## src/rtl/sig_control_timed_pkg.sv

```systemverilog
// Shared light and state encodings for the timed highway/country signal controller.
package sig_control_timed_pkg;

    typedef enum logic [1:0] {
        RED    = 2'd0,
        YELLOW = 2'd1,
        GREEN  = 2'd2
    } light_t;

    // S2 and S5 are both all-red clearances; S2 leads into the country phase, S5 back to the highway
    typedef enum logic [2:0] {
        S0 = 3'd0,
        S1 = 3'd1,
        S2 = 3'd2,
        S3 = 3'd3,
        S4 = 3'd4,
        S5 = 3'd5
    } state_t;

endpackage

```

## src/rtl/sig_control_timed_phase_timer.sv

```systemverilog
// Saturating phase timer: zero in the first cycle of a phase, then counts up once per cycle.
module phase_timer #(
    parameter int CNT_W = 8
) (
    input  logic             clk,
    input  logic             clear,
    input  logic             restart,
    output logic [CNT_W-1:0] cnt
);

    always_ff @(posedge clk or posedge clear) begin
        if (clear) begin
            cnt <= '0;
        end else if (restart) begin
            cnt <= '0;
        end else if (cnt != '1) begin
            cnt <= cnt + CNT_W'(1);
        end
    end

endmodule

```

## src/rtl/sig_control_timed.sv

```systemverilog
// Highway/country intersection controller with timed phases, pedestrian walk and emergency override.
module sig_control_timed
    import sig_control_timed_pkg::*;
#(
    parameter int Y_CYCLES    = 3,
    parameter int AR_CYCLES   = 2,
    parameter int MIN_HG      = 8,
    parameter int MAX_CG      = 10,
    parameter int WALK_CYCLES = 4,
    parameter int CNT_W       = 8
) (
    input  logic       clk,
    input  logic       clear,
    input  logic       x,
    input  logic       ped_req,
    input  logic       emerg,
    output logic [1:0] hwy,
    output logic [1:0] cntry,
    output logic       walk,
    output logic       ped_pending
);

    if (Y_CYCLES < 1 || AR_CYCLES < 1 || MIN_HG < 1 || MAX_CG < 1 || WALK_CYCLES < 1 ||
        CNT_W < 1 || WALK_CYCLES > MAX_CG || MAX_CG >= (1 << CNT_W) ||
        MIN_HG >= (1 << CNT_W) || Y_CYCLES >= (1 << CNT_W)) begin : g_param_err
        $error("sig_control_timed: illegal parameter combination");
    end

    localparam logic [CNT_W-1:0] HG_LAST   = CNT_W'(MIN_HG - 1);
    localparam logic [CNT_W-1:0] Y_LAST    = CNT_W'(Y_CYCLES - 1);
    localparam logic [CNT_W-1:0] AR_LAST   = CNT_W'(AR_CYCLES - 1);
    localparam logic [CNT_W-1:0] CG_LAST   = CNT_W'(MAX_CG - 1);
    localparam logic [CNT_W-1:0] WALK_LAST = CNT_W'(WALK_CYCLES - 1);
    localparam logic [CNT_W-1:0] WALK_LEN  = CNT_W'(WALK_CYCLES);

    state_t           state;
    state_t           state_nxt;
    logic [CNT_W-1:0] cnt;
    logic             walk_phase;
    logic             serve;

    phase_timer #(.CNT_W(CNT_W)) u_timer (
        .clk     (clk),
        .clear   (clear),
        .restart (state_nxt != state),
        .cnt     (cnt)
    );

    always_ff @(posedge clk or posedge clear) begin
        if (clear) begin
            state <= S0;
        end else begin
            state <= state_nxt;
        end
    end

    always_comb begin
        state_nxt = state;
        unique case (state)
            S0: if ((x || ped_pending) && !emerg && cnt >= HG_LAST) state_nxt = S1;
            S1: if (cnt == Y_LAST) state_nxt = S2;
            S2: if (cnt == AR_LAST) state_nxt = emerg ? S5 : S3;
            S3: if (emerg || cnt == CG_LAST || (!x && !walk_phase) ||
                    (!x && walk_phase && cnt >= WALK_LAST)) state_nxt = S4;
            S4: if (cnt == Y_LAST) state_nxt = S5;
            S5: if (cnt == AR_LAST) state_nxt = S0;
            default: state_nxt = S0;
        endcase
    end

    assign serve = (state == S2) && (state_nxt == S3);

    // A request arriving on the very edge into S3 is folded into this walk; later ones wait a full cycle
    always_ff @(posedge clk or posedge clear) begin
        if (clear) begin
            ped_pending <= 1'b0;
            walk_phase  <= 1'b0;
        end else if (serve) begin
            walk_phase  <= ped_pending || ped_req;
            ped_pending <= 1'b0;
        end else if (ped_req) begin
            ped_pending <= 1'b1;
        end
    end

    always_comb begin
        hwy   = RED;
        cntry = RED;
        walk  = 1'b0;
        unique case (state)
            S0: hwy = GREEN;
            S1: hwy = YELLOW;
            S3: begin
                cntry = GREEN;
                walk  = walk_phase && (cnt < WALK_LEN);
            end
            S4: cntry = YELLOW;
            default: ;
        endcase
    end

endmodule
```

## config.mk

```make
export PLATFORM = asap7
export DESIGN_NAME = sig_control_timed
export DESIGN_NICKNAME = d
export VERILOG_FILES = /design/src/rtl/sig_control_timed_pkg.sv /design/src/rtl/sig_control_timed_phase_timer.sv /design/src/rtl/sig_control_timed.sv
export SDC_FILE = /design/constraint.sdc
export NUM_CORES = 1
export LEC_CHECK = 0
export BUFFER_PORTS_ARGS = -buffer_cell BUFx2_ASAP7_75t_R
export CORE_MARGIN = 2.5
export CORE_UTILIZATION = 63
export CORNER = BC
export CTS_CLUSTER_SIZE = 16
export DETAILED_ROUTE_END_ITERATION = 6
export GPL_TIMING_DRIVEN = 0
export PLACE_DENSITY = 0.89
export REMOVE_ABC_BUFFERS = 1
export SLEW_MARGIN = 20
export SYNTH_ARGS = -nofsm -noshare
export SYNTH_HDL_FRONTEND = slang
export SYNTH_SLANG_ARGS = --single-unit
```

## constraint.sdc

```tcl
# times in ps, capacitances in fF
create_clock -name clk -period 400 [get_ports clk]
set_clock_uncertainty 10 [all_clocks]
set_input_delay 20 -clock clk [delete_from_list [all_inputs] [get_ports clk]]
set_output_delay 20 -clock clk [all_outputs]
set_load 2 [all_outputs]
```

-- Word level (Yosys, flattened, before mapping)
Cells that the tools add are included.
- flip-flop bits (word level): 13
- input bits: 5
- output and inout port bits: 6
- logic and storage cells: 52
- add/subtract/negate cells: 1
- magnitude comparators: 3
- equality and inequality tests: 11
- multiplexer cells: 15
- reduce and logical (&&, ||, !) cells: 18
- operators by type and width (cell ; number):
    2-to-1 mux 3 bit ; 7
    case mux 3 bit (6 select lines) ; 1
    2-to-1 mux 8 bit ; 2
    equality test 3 x 2 -> 1 bit (second input constant) ; 3
    adder 8 x 1 -> 8 bit (second input constant) ; 1
    equality test 8 x 1 -> 1 bit (second input constant) ; 1
    equality test 8 x 2 -> 1 bit (second input constant) ; 1
    equality test 8 x 4 -> 1 bit (second input constant) ; 1
    greater-or-equal comparator 8 x 2 -> 1 bit (second input constant) ; 1
    greater-or-equal comparator 8 x 3 -> 1 bit (second input constant) ; 1
    < comparator 8 x 3 -> 1 bit (second input constant) ; 1
    inequality test 8 bit (second input constant) ; 1
    case mux 2 bit (2 select lines) ; 2
    logical AND 1 bit ; 7
    equality test 3 bit (second input constant) ; 2
    logical OR 1 bit ; 5
    nonzero test 2 bit ; 2
    equality test 3 x 1 -> 1 bit (second input constant) ; 1
    zero test 1 bit ; 3
    zero test 3 bit ; 1
    2-to-1 mux 1 bit ; 3
    inequality test 3 bit ; 1

-- Longest topological paths before layout
- word-level depth: 9
- mapped depth: 6
- depth with buffers taken out: 5

-- Modules after synthesis
From an unflattened synthesis, not the netlist that was laid out.
- cell total of the unflattened synthesis: 125
- area, all modules: 15.338 um^2
- modules (own cells, without submodules) (module ; times used ; cells an instance ; area an instance (um^2) ; sequential area each (um^2)):
    sig_control_timed ; 1 ; 79 ; 9.083 ; 1.895
    phase_timer ; 1 ; 46 ; 6.255 ; 3.033

-- Worst setup path after synthesis
Ideal clock, no wire load.
- path kind: reg-to-reg
- start: reg u_timer.cnt[0]
- end: reg u_timer.cnt[1]
- setup time: 14.9 ps
- arrival: 194.4 ps
- data required time: 375.1 ps
- slack: 180.7 ps
- cell stages (with the launch flop): 7
- buffers on the path: 1
- clock period less this slack: 219.3 ps
- path through: DFFASRHQNx1 -> BUFx6f -> OR4x2 -> OR5x2 -> NAND2x2 -> XNOR2x1 -> AND4x2
- longest elaborated chain between the ends: 8
- elaborated cells between the ends (all ways): 23
- classes of those cells: add/sub: 1; order compare: 2; eq/ne: 5; mux: 9; reduce/logical: 6
- RTL lines (item ; line ; RTL):
    start: declaration ; sig_control_timed_phase_timer.sv:8 ; output logic [CNT_W-1:0] cnt
    start signal: assignment ; sig_control_timed_phase_timer.sv:17 ; cnt <= cnt + CNT_W'(1);
    parallel branches: the longest is 8 deep, another holds greater-or-equal comparator 8 x 2 -> 1 bit ; -- ;
Parallel ways; which one is timed is not known. The select of a mux whose other input is x is not followed.
A chain may end at the register's enable or synchronous reset.

-- Final worst setup path
- start: reg u_timer.cnt[3]
- end: reg u_timer.cnt[1]
The elaborated chain is that of the path after synthesis.

==> flow_summary.toml <==
[run_status]
status = "finished clean"

[sta]
setup-tns-final_ps = 0
whs_ps = 1.05
finalMaxSlewViolations = 0
finalSetupViolations = 0
tightestPinTransition_ps = 77.6
period_needed_ps = 245
post-route-period-util_pct = 61.3
finalHoldViolCount = 0
setup_ws_ps = 155
slew_headroom_pct = 75.7
fmax_mhz = 4080
grt_setup_unrepaired = "false"

[cells_and_area]
fin_nets = 135
multi_input_area_sq_um = 8.09
seq_area_sq_um = 4.93
drive_gt1_share_pct = 30.2
fillers = 103
stdcell_count = 163
areaGrowthSynthToFinish_pct = 11.6
diodes = 0
stdcell_area_sq_um = 16.4

[synthesis]
ys.flop_type = "DFFASRHQNx1"
synthCells = 110
ys_async_sr_fraction_pct = 100
ys_warn_count = 1
ys_seq_area_share_pct = 33.6
synth-seq-cells = 13
syn_area_per_cell_sq_um = 0.133
synth_cell_types = 36
syn_area_sq_um = 14.7

[clocking]
clock_sinks = 13
cts_setup_buffers = 0
ctsHtreeMaxLevel = 1
cts_root_buf = "BUFx2"
tritoncts = "built"
cts_buffers = 3
cts.path.max_buffers = 2
cts_resized = 0
clk_pin_slew_ps = 18
clk_latency_ps = 31

[worst_hold_path]
hold_path_class = "input port to flop"

[floorplanning]
core_sq_um = 21.8
die_h_um = 9.83
die_area_sq_um = 96.6
die_w_um = 9.83
rows = 17
io_pins = 11
start_util_pct = 67.3

[detailed_routing]
route.detailed.drc = 0
wl_per_cell_um = 1.63
first_pass_iters = 2
vias = 1043
ant_nets = 0
drt-initial-drc-count = 26
routed_wirelength_um = 265
vias_per_cell = 6.40

[global_routing]
grtUsagem3_pct = 6.86
first_global_vias = 965
grt_use_m4_pct = 0.864
grt_max_degree = 14
grt_usage_pct = 3.30
grt_overflow = 0
busiest_layer = "M2"
use_m2_pct = 7.27
grt_first_pass_wirelength_um = 422

[power_and_ir_drop]
powerDensity_nw_per_um2 = 17200
p_leak_nw = 8.41
ir_worst_vdd_v = 0.00500

[placed_design]
hpwlAfterDp_um = 208
dpl-instance-area_sq_um = 16.0
placed_cells = 158
place_worst_setup_slack_ps = 157
gp_congestion = 0.522
port_buffers = 10

[run]
drv_cap = 0

[critical_path]
worstPathArrival_ps = 254
max_stage_delay_ps = 70
worstPathCellList = "OR4x2 > OR5x2 > NAND2x2 > XNOR2x1 > AND4x2"
worstSetupPathType = "flop to flop"
crit_path_top_delay_cell = "DFFASRHQNx1"
required_ps = 408
crit_fanout = 10
worstSetupStartpointType = "flop"
end_kind = "flop"
cell type report:
| cell class | count | share of cell area [%] |
|---|---|---|
| Multi-Input combinational cell | 72 | 49.4 |
| Sequential cell | 13 | 30.1 |
| Tap cell | 34 | 6.05 |
| Timing Repair Buffer | 11 | 4.89 |
| Inverter | 16 | 4.36 |
| Tie cell | 13 | 3.47 |
| Clock buffer | 4 | 1.78 |
Yosys cell counts, types with 3 or more instances:
cell,number,area share (%)
AND4x1,5,3.5
OR3x1,9,5.4
NAND2x1,5,3.0
OR4x1,3,2.1
AND3x2,7,4.9
DFFASRHQNx1,13,34
AND3x1,5,3.0
AO21x1,3,1.8
AOI21x1,3,2.4
OAI21x1,3,2.4
INVx1,15,4.5
BUFx6f,3,3.0
AND2x2,4,2.4
BUFx3,4,2.4
placed cells by master, fill, tap and decap left out, types with 2 or more instances in the layout:
master and instances:
INVx1 15, BUFx2 15, DFFASRHQNx1 13, TIEHIx1 13
OR3x1 9, AND3x2 7, NAND2x1 5, AND4x1 5
AND3x1 5, AND2x2 4, OR4x1 3, AO21x1 3
AOI21x1 3, OAI21x1 3, NAND3x1 2, OR5x1 2
AOI211x1 2, OR4x2 2, OA21x2 2, AND4x2 2
per-stage QoR:
step	total power, mW	utilization [%]
2_1_floorplan	0.228	-
3_3_place_gp	0.250	73.5
3_5_place_dp	0.253	73.5
4_1_cts	0.282	75.1
5_1_grt	0.291	75.1
6_report	0.282	75.1
worst max-delay path, delay by kind of cell, from the launching register on:
| family | cells | cell delay, ps |
|---|---|---|
| AND/OR/NAND/NOR | 4 | 135 |
| XOR/XNOR | 1 | 16 |
| flip-flops | 1 | 70 |
power by group:
group / switching [mW] / total (mW) / internal (mW) / leakage (nW)
logic: 0.0766 / 0.154 / 0.0774 / 6.80
clock network: 0.0159 / 0.0292 / 0.0133 / 0.174
registers: 0.0346 / 0.0987 / 0.0641 / 1.43
registers in the layout (all words and copies together) (netlist names):
name         flops
ped_pending      1
walk_phase       1
state            3
u_timer.cnt      8
path summary, 6_finish.rpt:
check	start	end	slack [ps]	depth (start not counted)
max	u_timer.cnt[3]	u_timer.cnt[1]	155	5
min	emerg	state[2]	1	2
max reg2reg	u_timer.cnt[3]	u_timer.cnt[1]	155	5
min reg2reg	walk_phase	walk_phase	31	1
max in group asynchronous	clear	u_timer.cnt[3]	359	3
min in group asynchronous	clear	state[0]	6	3
logic make-up after synthesis:
family	Yosys count	share of synthesized area (%)
other cells	1	0.298
simple gates	53	38.0
buf+inv	24	11.0
compound gates	17	14.7
flops	13	33.6
xor+xnor	2	2.38
per-layer routing:
layer / wire [um] / vias to the layer above
M1: - / 413
M2: 100 / 562
M3: 139 / 60
M4: 21 / 8
M5: 4 / 0
M6: 0 / 0
M7: 0 / -
timing repair:
| item | 4_1_cts | 5_1_grt |
|---|---|---|
| endpoints found under the setup margin | 0 | 0 |
| hold buffers | 1 | 0 |
| endpoints found under the hold margin | 13 | 0 |
Note: power is estimated with default switching activity, not from simulation.
